**src/rtl/aes_block_sequencer.sv**
```systemverilog
// Host-side sequencer for an AES-128 core: valid/ready block intake, start/done handshake,
// single-entry result register, block counter and hung-core watchdog. `AES_SEQ_CBC_EN adds CBC chaining.
module aes_block_sequencer #(
  parameter int unsigned P_TIMEOUT = 64,
  parameter int unsigned P_CNT_W   = 32
) (
  input  logic               i_Clk,
  input  logic               i_Rst,
  input  logic               i_fValid,
  output logic               o_fReady,
  input  logic [127:0]       i_Text,
  input  logic [127:0]       i_Key,
  input  logic               i_fEnc,
`ifdef AES_SEQ_CBC_EN
  input  logic               i_fIvLoad,
  input  logic [127:0]       i_Iv,
`endif
  output logic               o_AesStart,
  output logic               o_AesEnc,
  output logic [127:0]       o_AesText,
  output logic [127:0]       o_AesKey,
  input  logic [127:0]       i_AesData,
  input  logic               i_AesDone,
  output logic               o_fValid,
  input  logic               i_fReady,
  output logic [127:0]       o_Data,
  output logic [P_CNT_W-1:0] o_BlockCnt,
  output logic               o_fError
);

  localparam int unsigned LP_WD_W = $clog2(P_TIMEOUT) + 1;
  // Last BUSY count at which done is still accepted; the flag then shows P_TIMEOUT cycles after START.
  localparam logic [LP_WD_W-1:0] LP_WD_LAST = LP_WD_W'(P_TIMEOUT - 2);
  localparam logic [LP_WD_W-1:0] LP_WD_ONE  = LP_WD_W'(1);
  localparam logic [P_CNT_W-1:0] LP_CNT_ONE = P_CNT_W'(1);

  typedef enum logic [1:0] {
    S_IDLE  = 2'd0,
    S_START = 2'd1,
    S_BUSY  = 2'd2
  } state_t;

  state_t               r_State;
  logic                 r_AesStart;
  logic                 r_AesEnc;
  logic [127:0]         r_AesText;
  logic [127:0]         r_AesKey;
  logic                 r_OutValid;
  logic [127:0]         r_OutData;
  logic [P_CNT_W-1:0]   r_BlockCnt;
  logic                 r_fError;
  logic [LP_WD_W-1:0]   r_Wd;

  logic                 w_Ready;
  logic                 w_Accept;
  logic                 w_Drain;
  logic [127:0]         w_TextIn;
  logic [127:0]         w_Result;

  assign w_Ready  = (r_State == S_IDLE) & (~r_OutValid | i_fReady);
  assign w_Accept = w_Ready & i_fValid;
  assign w_Drain  = r_OutValid & i_fReady;

`ifdef AES_SEQ_CBC_EN
  logic [127:0] r_Chain;
  logic [127:0] w_ChainSel;

  // CBC: whiten plaintext on the way in, unwhiten decrypt results on the way out
  always_comb begin
    if ((r_State == S_IDLE) && i_fIvLoad) begin
      w_ChainSel = i_Iv;
    end else begin
      w_ChainSel = r_Chain;
    end
    if (i_fEnc) begin
      w_TextIn = i_Text ^ w_ChainSel;
    end else begin
      w_TextIn = i_Text;
    end
    if (r_AesEnc) begin
      w_Result = i_AesData;
    end else begin
      w_Result = i_AesData ^ r_Chain;
    end
  end

  // Chain register: IV load in IDLE, advanced on each completed block, untouched on timeout
  always_ff @(posedge i_Clk) begin
    if (i_Rst) begin
      r_Chain <= 128'h0;
    end else if ((r_State == S_IDLE) && i_fIvLoad) begin
      r_Chain <= i_Iv;
    end else if ((r_State == S_BUSY) && i_AesDone) begin
      r_Chain <= r_AesEnc ? i_AesData : r_AesText;
    end
  end
`else
  // ECB: text and result pass straight through
  always_comb begin
    w_TextIn = i_Text;
    w_Result = i_AesData;
  end
`endif

  // Sequencer FSM with core-facing, result, counter and watchdog registers
  always_ff @(posedge i_Clk) begin
    if (i_Rst) begin
      r_State    <= S_IDLE;
      r_AesStart <= 1'b0;
      r_AesEnc   <= 1'b0;
      r_AesText  <= 128'h0;
      r_AesKey   <= 128'h0;
      r_OutValid <= 1'b0;
      r_OutData  <= 128'h0;
      r_BlockCnt <= {P_CNT_W{1'b0}};
      r_fError   <= 1'b0;
      r_Wd       <= {LP_WD_W{1'b0}};
    end else begin
      r_AesStart <= 1'b0;
      if (w_Drain) begin
        r_OutValid <= 1'b0;
        r_OutData  <= 128'h0;
      end
      case (r_State)
        S_IDLE: begin
          if (w_Accept) begin
            r_AesText  <= w_TextIn;
            r_AesKey   <= i_Key;
            r_AesEnc   <= i_fEnc;
            r_AesStart <= 1'b1;
            r_State    <= S_START;
          end
        end
        S_START: begin
          r_Wd    <= {LP_WD_W{1'b0}};
          r_State <= S_BUSY;
        end
        S_BUSY: begin
          if (i_AesDone) begin
            r_OutData  <= w_Result;
            r_OutValid <= 1'b1;
            r_BlockCnt <= r_BlockCnt + LP_CNT_ONE;
            r_State    <= S_IDLE;
          end else if (r_Wd == LP_WD_LAST) begin
            r_fError <= 1'b1;
            r_State  <= S_IDLE;
          end else begin
            r_Wd <= r_Wd + LP_WD_ONE;
          end
        end
        default: begin
          r_State <= S_IDLE;
        end
      endcase
    end
  end

  assign o_fReady   = w_Ready;
  assign o_AesStart = r_AesStart;
  assign o_AesEnc   = r_AesEnc;
  assign o_AesText  = r_AesText;
  assign o_AesKey   = r_AesKey;
  assign o_fValid   = r_OutValid;
  assign o_Data     = r_OutData;
  assign o_BlockCnt = r_BlockCnt;
  assign o_fError   = r_fError;

endmodule

```
**config.mk**
```make
export PLATFORM = ihp-sg13g2
export DESIGN_NAME = aes_block_sequencer
export DESIGN_NICKNAME = d
export VERILOG_FILES = /design/src/rtl/aes_block_sequencer.sv
export SDC_FILE = /design/constraint.sdc
export NUM_CORES = 1
export LEC_CHECK = 0
export BUFFER_PORTS_ARGS = -buffer_cell sg13g2_buf_4
export CORE_UTILIZATION = 51
export CTS_BUF_LIST = sg13g2_buf_8
export CTS_CLUSTER_DIAMETER = 150
export CTS_CLUSTER_SIZE = 4
export DETAILED_ROUTE_END_ITERATION = 10
export PLACE_DENSITY = 0.9
export SETUP_SLACK_MARGIN = 0.2
export SYNTH_ARGS = -nofsm -noshare
export SYNTH_HDL_FRONTEND = slang
export SYNTH_SLANG_ARGS = --single-unit
```
**constraint.sdc**
```tcl
create_clock -name i_Clk -period 1.8 [get_ports i_Clk]
set_clock_uncertainty 0.2 [all_clocks]
set_input_delay 0.27 -clock i_Clk [delete_from_list [all_inputs] [get_ports i_Clk]]
set_output_delay 0.27 -clock i_Clk [all_outputs]
set_load 0.1 [all_outputs]
```
**ihp-sg13g2_excerpts/config.mk**
```make
# Some lines of ihp-sg13g2/config.mk
# A value set with ?= is a default, which the design's own settings replace.
export DONT_USE_CELLS += \
sg13g2_lgcp_1 \
sg13g2_sighold \
sg13g2_slgcp_1 \
sg13g2_dfrbp_2
export IO_PLACER_V ?= Metal2
export IO_PLACER_H ?= Metal3
export CORE_MARGIN ?= 17.5
export PLACE_DENSITY ?= 0.65
export MIN_ROUTING_LAYER    ?= Metal2
export MAX_ROUTING_LAYER    ?= Metal5
```
**ihp-sg13g2_excerpts/tech.lef**
```lef
# Some lines of ihp-sg13g2/lef/sg13g2_tech.lef
LAYER Metal1
  TYPE ROUTING ;
  DIRECTION HORIZONTAL ;
  PITCH 0.42 ;
  WIDTH 0.16 ;
END Metal1
LAYER Metal2
  TYPE ROUTING ;
  DIRECTION VERTICAL ;
  PITCH 0.48 ;
  WIDTH 0.20 ;
END Metal2
LAYER Metal3
  TYPE ROUTING ;
  DIRECTION HORIZONTAL ;
  PITCH 0.42 ;
  WIDTH 0.20 ;
END Metal3
LAYER Metal4
  TYPE ROUTING ;
  DIRECTION VERTICAL ;
  PITCH 0.48 ;
  WIDTH 0.20 ;
END Metal4
LAYER Metal5
  TYPE ROUTING ;
  DIRECTION HORIZONTAL ;
  PITCH 0.42 ;
  WIDTH 0.20 ;
END Metal5
# Some lines of ihp-sg13g2/lef/sg13g2_stdcell.lef
SITE CoreSite
  CLASS CORE ;
  SIZE 0.48 BY 3.78 ;
END CoreSite
```
**ihp-sg13g2_excerpts/setRC.tcl**
```tcl
# Some lines of ihp-sg13g2/setRC.tcl
# Resistance in kohm and capacitance in pF, per um of wire. Final timing uses extracted values instead.
set_layer_rc -layer Metal2 -resistance 2.53519E-03 -capacitance 1.69121E-04
set_layer_rc -layer Metal3 -resistance 1.54329E-03 -capacitance 1.82832E-04
set_layer_rc -layer Metal4 -resistance 6.31424E-04 -capacitance 1.66454E-04
set_layer_rc -layer Metal5 -resistance 6.84051E-04 -capacitance 8.57431E-05
set_wire_rc -signal -resistance 2.07259E-03 -capacitance 1.73072E-04
set_wire_rc -clock -resistance 2.48603E-03 -capacitance 1.44812E-04
```
**ihp-sg13g2_excerpts/cells.lib**
```liberty
/* Excerpt of the cell library that the flow read, with its values unchanged. Cells: for some kinds
   of gate, the type with the most total area after synthesis of the first run. It also covers part
   of the worst setup path after synthesis of the first run. Some of that path's arcs have their
   delay table, with only the index points near the path's slews and loads. Other cells, attributes
   and tables are omitted. */
/* ihp-sg13g2/lib/sg13g2_stdcell_typ_1p20V_25C.lib */
library (sg13g2_stdcell_typ_1p20V_25C) {
  delay_model : table_lookup;
  capacitive_load_unit (1,pf);
  leakage_power_unit : "1pW";
  time_unit : "1ns";
  voltage_unit : "1V";
  input_threshold_pct_fall : 50;
  input_threshold_pct_rise : 50;
  nom_temperature : 25;
  nom_voltage : 1.2;
  output_threshold_pct_fall : 50;
  output_threshold_pct_rise : 50;
  slew_lower_threshold_pct_fall : 20;
  slew_lower_threshold_pct_rise : 20;
  slew_upper_threshold_pct_fall : 80;
  slew_upper_threshold_pct_rise : 80;
  operating_conditions (sg13g2_stdcell_typ_1p20V_25C) {
    process : 1;
    temperature : 25;
    voltage : 1.2;
  }
  lu_table_template (TIMING_DELAY_7x7ds1) {
    variable_1 : input_net_transition;
    variable_2 : total_output_net_capacitance;
  }
  cell (sg13g2_a21oi_1) {
    area : 9.072;
    cell_leakage_power : 114.477;
    pin (Y) {
      direction : "output";
      function : "!((A1*A2)+B1)";
      timing () {
        related_pin : "A1";
        timing_sense : negative_unate;
        timing_type : combinational;
        cell_rise (TIMING_DELAY_7x7ds1) {
          index_1 ("0.0186, 0.0966");
          index_2 ("0.001, 0.0234, 0.039");
          values ( \
            "0.0469102, 0.178703, 0.268736", \
            "0.0726478, 0.211162, 0.301619" \
          );
        }
      }
    }
    pin (A1) {
      direction : "input";
      capacitance : 0.00301392;
    }
    pin (A2) {
      direction : "input";
      capacitance : 0.00304949;
    }
    pin (B1) {
      direction : "input";
      capacitance : 0.00287829;
    }
  }
  cell (sg13g2_and2_1) {
    area : 9.072;
    pin (X) {
      direction : "output";
      function : "(A*B)";
      timing () {
        related_pin : "B";
        timing_sense : positive_unate;
        timing_type : combinational;
        cell_rise (TIMING_DELAY_7x7ds1) {
          index_1 ("0.6408, 1.263, 2.5074");
          index_2 ("0.001, 0.0234, 0.039");
          values ( \
            "0.194895, 0.275986, 0.319144", \
            "0.249501, 0.343695, 0.388548", \
            "0.321032, 0.436225, 0.485923" \
          );
        }
      }
    }
    pin (A) {
      direction : "input";
      capacitance : 0.00254256;
    }
    pin (B) {
      direction : "input";
      capacitance : 0.00253612;
    }
  }
  cell (sg13g2_buf_1) {
    area : 7.2576;
    cell_leakage_power : 110.317;
    pin (X) {
      direction : "output";
      function : "A";
    }
    pin (A) {
      direction : "input";
      capacitance : 0.00226339;
    }
  }
  cell (sg13g2_buf_4) {
    area : 14.5152;
    pin (X) {
      direction : "output";
      function : "A";
      timing () {
        related_pin : "A";
        timing_sense : positive_unate;
        timing_type : combinational;
        cell_rise (TIMING_DELAY_7x7ds1) {
          index_1 ("0.0186, 0.0966");
          index_2 ("0.001, 0.0936, 0.156");
          values ( \
            "0.0708627, 0.146472, 0.190494", \
            "0.112562, 0.189354, 0.233147" \
          );
        }
      }
    }
    pin (A) {
      direction : "input";
      capacitance : 0.00370215;
    }
  }
  cell (sg13g2_dfrbpq_1) {
    area : 48.9888;
    cell_leakage_power : 510.516;
    pin (Q) {
      direction : "output";
      function : "IQ";
    }
    pin (CLK) {
      direction : "input";
      capacitance : 0.00276968;
    }
    pin (D) {
      direction : "input";
      capacitance : 0.00141962;
    }
    pin (RESET_B) {
      direction : "input";
      capacitance : 0.00508666;
    }
    ff (IQ,IQN) {
      clear : "RESET_B'";
      clocked_on : "CLK";
      next_state : "D";
    }
  }
  cell (sg13g2_nand2_1) {
    area : 7.2576;
    cell_leakage_power : 81.2456;
    pin (Y) {
      direction : "output";
      function : "!(A*B)";
    }
    pin (A) {
      direction : "input";
      capacitance : 0.00288593;
    }
    pin (B) {
      direction : "input";
      capacitance : 0.00297812;
    }
  }
  cell (sg13g2_nand2b_1) {
    area : 9.072;
    pin (Y) {
      direction : "output";
      function : "!(!A_N*B)";
      timing () {
        related_pin : "B";
        timing_sense : negative_unate;
        timing_type : combinational;
        cell_rise (TIMING_DELAY_7x7ds1) {
          index_1 ("0.174, 0.3294, 0.6408");
          index_2 ("0.001, 0.0234");
          values ( \
            "0.0661732, 0.168479", \
            "0.0846568, 0.222798", \
            "0.107456, 0.302077" \
          );
        }
      }
    }
    pin (A_N) {
      direction : "input";
      capacitance : 0.00224218;
    }
    pin (B) {
      direction : "input";
      capacitance : 0.00302537;
    }
  }
  cell (sg13g2_xor2_1) {
    area : 14.5152;
    cell_leakage_power : 184.817;
    pin (X) {
      direction : "output";
      function : "(A^B)";
    }
    pin (A) {
      direction : "input";
      capacitance : 0.00574527;
    }
    pin (B) {
      direction : "input";
      capacitance : 0.00513561;
    }
  }
}
```
# --- Word level (Yosys, flattened, before mapping) ---
# Cells that the tools add are included.
word_totals:
  inputBits: 390
  reg_bits: 429
classes:
  n_reduce_logical: 8
  n_eq_ne: 7
  n_addsub: 2
  mux: 14
  bitwise: 7
op_table:
  columns: ["operator", "count"]
  rows:
  - ["128-bit 2-to-1 mux", 3]
  - ["32-bit by 1-bit adder with 32-bit output, second input constant", 1]
  - ["7-bit 2-to-1 mux", 2]
  - ["7-bit case mux with 2 select lines", 1]
  - ["7-bit by 1-bit adder with 7-bit output, second input constant", 1]
  - ["7-bit by 6-bit equality test with 1-bit output, second input constant", 1]
  - ["2-bit 2-to-1 mux", 3]
  - ["2-bit inequality test, second input constant", 3]
  - ["2-bit case mux with 3 select lines", 1]
  - ["2-bit AND reduction", 3]
  - ["3-bit AND reduction", 2]
  - ["1-bit 2-to-1 mux", 4]
  - ["1-bit AND", 3]
  - ["3-bit inequality test, second input constant", 1]
  - ["1-bit NOT", 3]
  - ["2-bit by 1-bit equality test with 1-bit output, second input constant", 1]
  - ["2-bit equality test, second input constant", 1]
  - ["2-bit logical NOT", 1]
  - ["2-bit nonzero test", 1]
  - ["2-bit OR reduction", 1]
  - ["1-bit OR", 1]

# --- Logic depth before layout (Yosys ltp) ---
# Gate-level depths: netlist of the first run.
logic_depth:
  word_depth: 6
  mapped_depth: 9
  mapped_depth_nobuf: 5

# --- Worst setup path after synthesis of the first run ---
# No wires, ideal clock.
synth_timing:
  path_type: "register to register"
  start: "register r_OutValid, in the netlist o_fValid"
  end: "register r_AesText[70], in the netlist o_AesText[70]"
  arrival_time_ns: 1.866
  setup_ns: 0.126
  path_slack_ns: -0.393
  required_time_ns: 1.474
  n_path_buf: 3
  path_stages_with_launch: 9
  cell_sequence: "dfrbpq_1 -> nand2b_1 -> nor2b_1 -> and2_1 -> buf_4 -> buf_4 -> buf_4 -> nand2_1 -> a21oi_1"
synth_between:
  elab_chain_len: 5
synth_rtl:
  columns: ["item", "line_no", "text"]
  rows:
  - ["from (decl)", "48", "logic r_OutValid;"]
  - ["from (signal assigned)", "113", "r_OutValid <= 1'b0;"]
  - ["from (signal assigned)", "121", "r_OutValid <= 1'b0;"]
  - ["from (signal assigned)", "141", "r_OutValid <= 1'b1;"]
  - ["1-bit NOT", "60", "assign w_Ready = (r_State == S_IDLE) & (~r_OutValid | i_fReady);"]
  - ["1-bit OR", "60", null]
  - ["1-bit AND", "60", null]
  - ["via o_fReady", "10", "output logic o_fReady,"]
  - ["1-bit AND", "61", "assign w_Accept = w_Ready & i_fValid;"]
  - ["2-bit AND reduction (no source line)", null, null]
  - ["to (signal assigned)", "127", "r_AesText <= w_TextIn;"]
  - ["to (decl)", "46", "logic [127:0] r_AesText;"]
# The timed path passes the listed nets, and every way through them passes these cells.
# A chain may end at the register's enable or synchronous reset.

# --- Final worst setup path of the first run ---
layout_timing:
  start: "register r_OutValid, in the netlist o_fValid"
  end: "register r_OutData[78], in the netlist o_Data[78]"
layout_between:
  elab_chain_len: 4
layout_rtl:
  columns: ["item", "line_no", "text"]
  rows:
  - ["1-bit AND *", "62", "assign w_Drain = r_OutValid & i_fReady;"]
  - ["128-bit 2-to-1 mux *", "120", "if (w_Drain) begin"]
  - ["128-bit 2-to-1 mux", "139", "if (i_AesDone) begin"]
  - ["128-bit 2-to-1 mux *", "124", "case (r_State)"]
  - ["to (signal assigned)", "140", "r_OutData <= w_Result;"]
  - ["to (decl)", "49", "logic [127:0] r_OutData;"]
# Mark *: on every way between the ends. The rest lies on a longest branch, timed or not.

# --- The excerpt's cells in the synthesized netlist of the first run ---
synth_cells_by_type:
  columns: ["cell_type", "count", "area_um2"]
  rows:
  - ["dfrbpq_1", 429, 21016.2]
  - ["nand2_1", 658, 4775.5]
  - ["a21oi_1", 394, 3574.4]
  - ["buf_1", 90, 653.2]
  - ["xor2_1", 22, 319.3]
  - ["buf_4", 8, 116.1]
  - ["and2_1", 9, 81.6]
  - ["nand2b_1", 3, 27.2]
  - ["types not in the excerpt (23)", 323, 3086.2]
  - ["all cells", 1936, 33649.7]

# --- Worst setup path after synthesis of the first run, arc by arc ---
# No wires, ideal clock.
synth_path_start:
  path_type: "register to register"
  launch_clock_arrival_ns: 0.0000
synth_arcs:
  columns: ["cell_type", "arc", "edges", "input_transition_ns", "fanout", "output_load_pF", "arc_delay_ns", "t_out_ns"]
  rows:
  - ["dfrbpq_1", "CLK to Q", "rise to fall", 0.0000, 3, 0.1058, 0.3825, 0.3825]
  - ["nand2b_1", "B to Y", "fall to rise", 0.3245, 2, 0.0053, 0.1103, 0.4928]
  - ["nor2b_1", "B_N to Y", "rise to rise", 0.0884, 3, 0.1057, 0.7072, 1.2000]
  - ["and2_1", "B to X", "rise to rise", 0.8691, 1, 0.0039, 0.2259, 1.4259]
  - ["buf_4", "A to X", "rise to rise", 0.0508, 5, 0.0266, 0.1091, 1.5350]
  - ["buf_4", "A to X", "rise to rise", 0.0445, 10, 0.0332, 0.1112, 1.6462]
  - ["buf_4", "A to X", "rise to rise", 0.0506, 10, 0.0310, 0.1126, 1.7587]
  - ["nand2_1", "B to Y", "rise to fall", 0.0486, 1, 0.0030, 0.0534, 1.8122]
  - ["a21oi_1", "A1 to Y", "fall to rise", 0.0329, 1, 0.0014, 0.0541, 1.8663]
synth_capture:
  arrival_time_ns: 1.8663
  required_time_ns: 1.4738
  path_slack_ns: -0.3925

==> impl_metrics.tcl, run 1 <==
set metrics [dict create \
    status "finished, violations left" \
    failed_checks "fanout limit" \
    cts_buffers 125 \
    num_rows 67 \
    hold_viol_final 0 \
    max-slew-margin-rel_pct 85.9 \
    portBuffers 810 \
    grt_max_degree 17 \
    p_switching_mw 8.69 \
    start_kind "flop" \
    wl_metal3_um 68900 \
    pwr-share-comb_pct 21.7 \
    final_max_slew_viol_count 0 \
    first_pass_iters 7 \
    wl_metal2_um 76600 \
    fmax_mhz 567 \
    wirelength_um 192000 \
    die_x_um 292 \
    intPower_mw 21.1 \
    crit_arrival_ns 1.76 \
    synthFlopType "dfrbpq_1" \
    seq_power_share_pct 47.5 \
    routedWlPerCell_um 50.2 \
    ioPinCount 811 \
    num-fill-cells 1282 \
    grt_overflow 0 \
    via_per_inst 7.23 \
    route.detailed.drc 0 \
    crit_chain "nand2_1 > buf_8 > buf_2 > buf_1 > nand3_1 > a21oi_1" \
    crit_family "buffers and inverters" \
    postSynthCellCount 1936 \
    coreArea_mm2 0.0649 \
    antenna_cells 0 \
    crit_fanout 8 \
    cts.root.buffer_cell "buf_8" \
    cts_sinks 429 \
    power_density_mw_per_mm2 500 \
    swShare_pct 29.2 \
    die_h_um 292 \
    worst-path-buf-inv 3 \
    drive_above_1_share_pct 29.5 \
    crit_type "reg2reg" \
    grt_util_all_layers_pct 25.3 \
    ys_ff_latch 429 \
    cts_max_level 4 \
    slowest_stage "nand3_1" \
    yosysWarnings 1 \
    antenna_found_initial 1 \
    hold_ws_ns 0.102 \
    drt-initial-drc-count 4304 \
    nets 4191 \
    finalCritPeriodShare_pct 97.9 \
    power_leakage_nw 1110 \
    final-setup-viol-count 0 \
    wl_metal4_um 42200 \
    drv_cap 0 \
    vias 27631 \
    min_period_ns 1.76 \
    cts_tree "done" \
    area.growth.synth_to_final_pct 76.9 \
    yosysUniqueCellTypes 31 \
    dpl.cell_count 3279 \
    clock_latency_ns 0.37 \
    path_clk_slew_ns 0.03 \
    ir_drop_v 0.0109 \
    die_area_mm2 0.0852 \
    p_total_mw 29.8 \
    n_tap_cell 0 \
    tns_ns 0 \
    clk_path_buf_depth 3 \
    final_cells 3822 \
    clkPwrFrac_pct 30.8 \
    place_congestion 0.650 \
    syn_area_mm2 0.0336 \
    critical_path_required_ns 1.80 \
    synth_area_per_cell_um2 17.4 \
    drv_fanout 1 \
    dp_hpwl_um 90100 \
    grt_pass1_vias 24450 \
    max_stage_delay_ns 0.25 \
    yosysSeqAreaShare_pct 62.5 \
    ant_nets 0 \
    grt_setup_unrepaired "true" \
    grt_pass1_wl_um 234000 \
    cp-end-kind "flop" \
    hold_class "reg2reg" \
    worst_pin_slew_ns 0.354 \
    initial_core_util_pct 51.8 \
]
repair_timing:
action	in CTS	in global routing
hold endpoints to repair	388	0
pin swaps	2	12
setup endpoints to repair	95	373
hold buffers	388	0
resized for setup	15	148
setup buffers	1	6
registers in the layout, summed over array words and instances (netlist names):
name        count
r_State         2
o_fError        1
r_Wd            7
o_Data        128
o_AesText     128
o_AesKey      128
o_fValid        1
o_AesStart      1
o_AesEnc        1
o_BlockCnt     32
cell usage after synthesis, types with 4 or more instances:
library cell	number	area share, %
nand4_1	14	0.45
nor4_1	4	0.13
a21oi_1	394	11
nand2_1	658	14
buf_8	4	0.28
and3_1	5	0.19
nor2b_1	7	0.19
mux2_1	4	0.22
nor3_1	6	0.16
xnor2_1	6	0.26
dfrbpq_1	429	62
and4_1	4	0.17
o21ai_1	6	0.16
nor2_1	41	0.88
buf_4	8	0.35
xor2_1	22	0.95
and2_1	9	0.24
or3_1	4	0.15
buf_1	90	1.9
buf_2	61	1.6
nand3_1	139	3.7
inv_1	7	0.11
metal layers:
layer	track usage (%)	vias up	share of wire (%)
Metal1	-	10090	-
Metal2	61.4	13219	40
Metal5	0.692	-	2.2
Metal4	9.33	352	22
Metal3	33.5	3970	36
worst register-to-register path: stages, from the launching register on:
cell and delay [ns]:
dfrbpq_2 0.20, nand2_1 0.18, buf_8 0.15, buf_2 0.16, buf_1 0.23, nand3_1 0.25, a21oi_1 0.23
placed cells by master, fill, tap and decap left out, types with 3 or more instances in the layout:
| cell | instances |
|---|---|
| nand2_1 | 641 |
| inv_1 | 25 |
| o21ai_1 | 6 |
| buf_2 | 68 |
| a21oi_1 | 359 |
| or3_1 | 4 |
| nor2_1 | 40 |
| nor3_1 | 6 |
| dfrbpq_2 | 14 |
| nor4_1 | 4 |
| nand3_1 | 139 |
| nor2b_1 | 6 |
| a22oi_1 | 3 |
| dlygate4sd3_1 | 388 |
| and2_1 | 8 |
| xnor2_1 | 6 |
| tiehi | 429 |
| and4_1 | 4 |
| xor2_1 | 22 |
| and3_1 | 5 |
| mux2_1 | 4 |
| a21oi_2 | 35 |
| buf_8 | 148 |
| buf_1 | 158 |
| nand2_2 | 17 |
| buf_4 | 840 |
| dfrbpq_1 | 415 |
| nand4_1 | 14 |
power by group through the flow:
stage / sequential (mW) / clock (mW) / combinational, mW
after floorplan: 16.1 / 0 / 1.26
after global placement: 14.1 / 0 / 4.94
after global routing: 14.2 / 9.33 / 6.55
after detailed placement: 14.1 / 0 / 5.02
final: 14.1 / 9.18 / 6.46
after CTS: 14.0 / 8.27 / 5.69
cell type report:
type | instances | area, um2 | area share (%)
tie | 429 | 3110 | 5.23
clock buffer | 129 | 3040 | 5.11
inverter | 7 | 38.1 | 0.0640
timing repair buffer | 1473 | 20700 | 34.8
clock inverter | 19 | 105 | 0.177
sequential | 429 | 21000 | 35.4
multi-input combinational | 1336 | 11400 | 19.2
final timing paths:
path                   from             end  slack (ns)  cells after the start
min          o_AesText[114]  o_AesText[114]        0.10                      2
max reg2reg        o_fValid      o_Data[78]        0.04                      6
min reg2reg  o_AesText[114]  o_AesText[114]        0.10                      2
max                o_fValid      o_Data[78]        0.04                      6
logic make-up (layout without fill, tap and decap cells):
group / after synthesis / in the layout / share of synthesized area [%]
compound gates: 406 / 406 / 11.0
xor+xnor: 28 / 28 / 1.21
buf+inv: 170 / 1628 / 4.32
flops: 429 / 429 / 62.5
mux: 4 / 4 / 0.216
other cells: 1 / 429 / 0.0216
simple gates: 898 / 898 / 20.8
through the flow:
step / worst slack, ns / area (um2) / util (%)
2_1_floorplan: 0.148 / 37200 / -
3_3_place_gp: 0.0741 / 49400 / 76.0
3_5_place_dp: 0.0129 / 49400 / 76.0
4_1_cts: 0.186 / 58900 / 90.7
5_1_grt: 0.0249 / 59500 / 91.7
6_report: 0.0379 / 59500 / 91.7
Power figures use the tool's default switching activity.
==> inputs of run 2 (changes only) <==
- CORE_ASPECT_RATIO: not set -> 0.5
==> run 2 against run 1 <==
The flow still finishes with violations (fanout limit). Non-clock buffer count increased by 7. Sequential power about the same. Combinational power decreased by 5.4%. Hold slack improved by 0.00085 ns. Via count decreased by 5.8%. Clock power decreased by 2%. Highest routed layer unchanged.
==> impl_metrics.tcl, run 2 (synthesis results as in run 1) <==
set metrics [dict create \
    final_cell_area_mm2 0.0592 \
    via_per_inst 6.79 \
    hold_viol_final 0 \
    crit_type "reg2reg" \
    r2r_start "o_BlockCnt[2]" \
    cp-end-kind "flop" \
    clk_path_buf_depth 3 \
    die_h_um 217 \
    cts_sinks 429 \
    power_leakage_nw 1060 \
    grt_pass1_vias 23035 \
    cts_buffers 125 \
    cp-startpoint "o_BlockCnt[2]" \
    worst_pin_slew_ns 0.374 \
    status "finished, violations left" \
    ioPinCount 811 \
    vias 26020 \
    crit_chain "nand3_1 > nor4_2 > buf_2 > buf_8 > nand4_1 > xor2_1 > nor2_1" \
    p_total_mw 29.2 \
    antenna_found_initial 0 \
    finalCritPeriodShare_pct 97.3 \
    num_rows 47 \
    max_stage_delay_ns 0.27 \
    hold_class "reg2reg" \
    num-fill-cells 1431 \
    route.detailed.drc 0 \
    start_kind "flop" \
    grt_max_degree 17 \
    final-setup-viol-count 0 \
    fin_util_pct 91.8 \
    first_pass_iters 6 \
    nets 4198 \
    clock_latency_ns 0.36 \
    ant_nets 0 \
    grt_pass1_wl_um 211000 \
    die_area_mm2 0.0863 \
    crit_family "simple AND/OR/NAND/NOR gates" \
    portBuffers 810 \
    failed_checks "fanout limit" \
    crit_arrival_ns 1.77 \
    final_cells 3834 \
    max-slew-margin-rel_pct 85.1 \
    drive_above_1_share_pct 28.0 \
    n_tap_cell 0 \
    fmax_mhz 571 \
    layout_commonest_cell "buf_4" \
    dp_hpwl_um 90600 \
    drv_fanout 1 \
    die_x_um 398 \
    grt_setup_unrepaired "true" \
    drt-initial-drc-count 2992 \
    place_congestion 0.543 \
    initial_core_util_pct 52.2 \
    area.growth.synth_to_final_pct 75.9 \
    hold_ws_ns 0.103 \
    cts_tree "done" \
    path_clk_slew_ns 0.03 \
    worst-path-buf-inv 2 \
    placed_area_mm2 0.0493 \
    grt_overflow 0 \
    crit_fanout 3 \
    dpl.cell_count 3279 \
    grt_util_all_layers_pct 22.1 \
    antenna_cells 0 \
    mostFrequentLayoutCells "buf_4, nand2_1, tiehi" \
    hp-start "o_AesKey[60]" \
    power_density_mw_per_mm2 494 \
    slowest_stage "nor4_2" \
    cts_max_level 4 \
    final_max_slew_viol_count 0 \
    routedWlPerCell_um 43.6 \
    coreArea_mm2 0.0645 \
    drv_cap 0 \
    min_period_ns 1.75 \
    critical_path_required_ns 1.82 \
    wirelength_um 167000 \
    cts.root.buffer_cell "buf_8" \
    ir_drop_v 0.0123 \
]
## run 2: area by class of cell
class | instances | area (um2) | share of cell area (%)
sequential | 429 | 21000 | 35.5
inverter | 7 | 38.1 | 0.0644
timing repair buffer | 1480 | 20600 | 34.8
multi-input combinational | 1336 | 11200 | 19.0
clock buffer | 129 | 3040 | 5.14
clock inverter | 24 | 132 | 0.224
tie | 429 | 3110 | 5.26
## run 2: final timing paths
path                                       end  slack, ns  cells after the start
worst min-delay path              o_AesKey[60]       0.10                      2
worst max-delay path            o_BlockCnt[26]       0.05                      7
worst max register to register  o_BlockCnt[26]       0.05                      7
worst min register to register    o_AesKey[60]       0.10                      2
## run 2: worst reg2reg max path, delay by kind of cell (launching register included)
| kind | cells | stage delay, ns |
|---|---|---|
| XOR/XNOR | 1 | 0.16 |
| buffers and inverters | 2 | 0.24 |
| flip-flops | 1 | 0.24 |
| AND/OR/NAND/NOR | 4 | 0.76 |
## run 2: power breakdown
group | internal, mW | total (mW) | switching, mW
logic | 2.00 | 6.11 | 4.10
clock network | 5.28 | 9.04 | 3.76
registers | 13.7 | 14.1 | 0.334
## run 2: metal layers
metal / share of wire [%] / GRT usage (%) / wire length (um)
Metal5: 0.43 / 0.295 / 720
Metal2: 48 / 60.2 / 79800
Metal4: 23 / 10.6 / 37800
Metal3: 29 / 22.6 / 48900
## run 2: timing repair
action | 4_1_cts | 5_1_grt
pin swaps | 3 | 16
cloned | 0 | 0
hold buffers | 387 | 0
endpoints found under the setup margin | 57 | 261
setup buffers | 2 | 13
resized for setup | 10 | 82
hold endpoints to repair | 388 | 0
## run 2: through the flow
step	worst slack [ns]	setup TNS (ns)
6_report	0.0480	0
5_1_grt	0.0171	0
4_1_cts	0.201	0
3_5_place_dp	-0.0135	-0.0158
3_3_place_gp	0.0804	0
2_1_floorplan	0.148	0
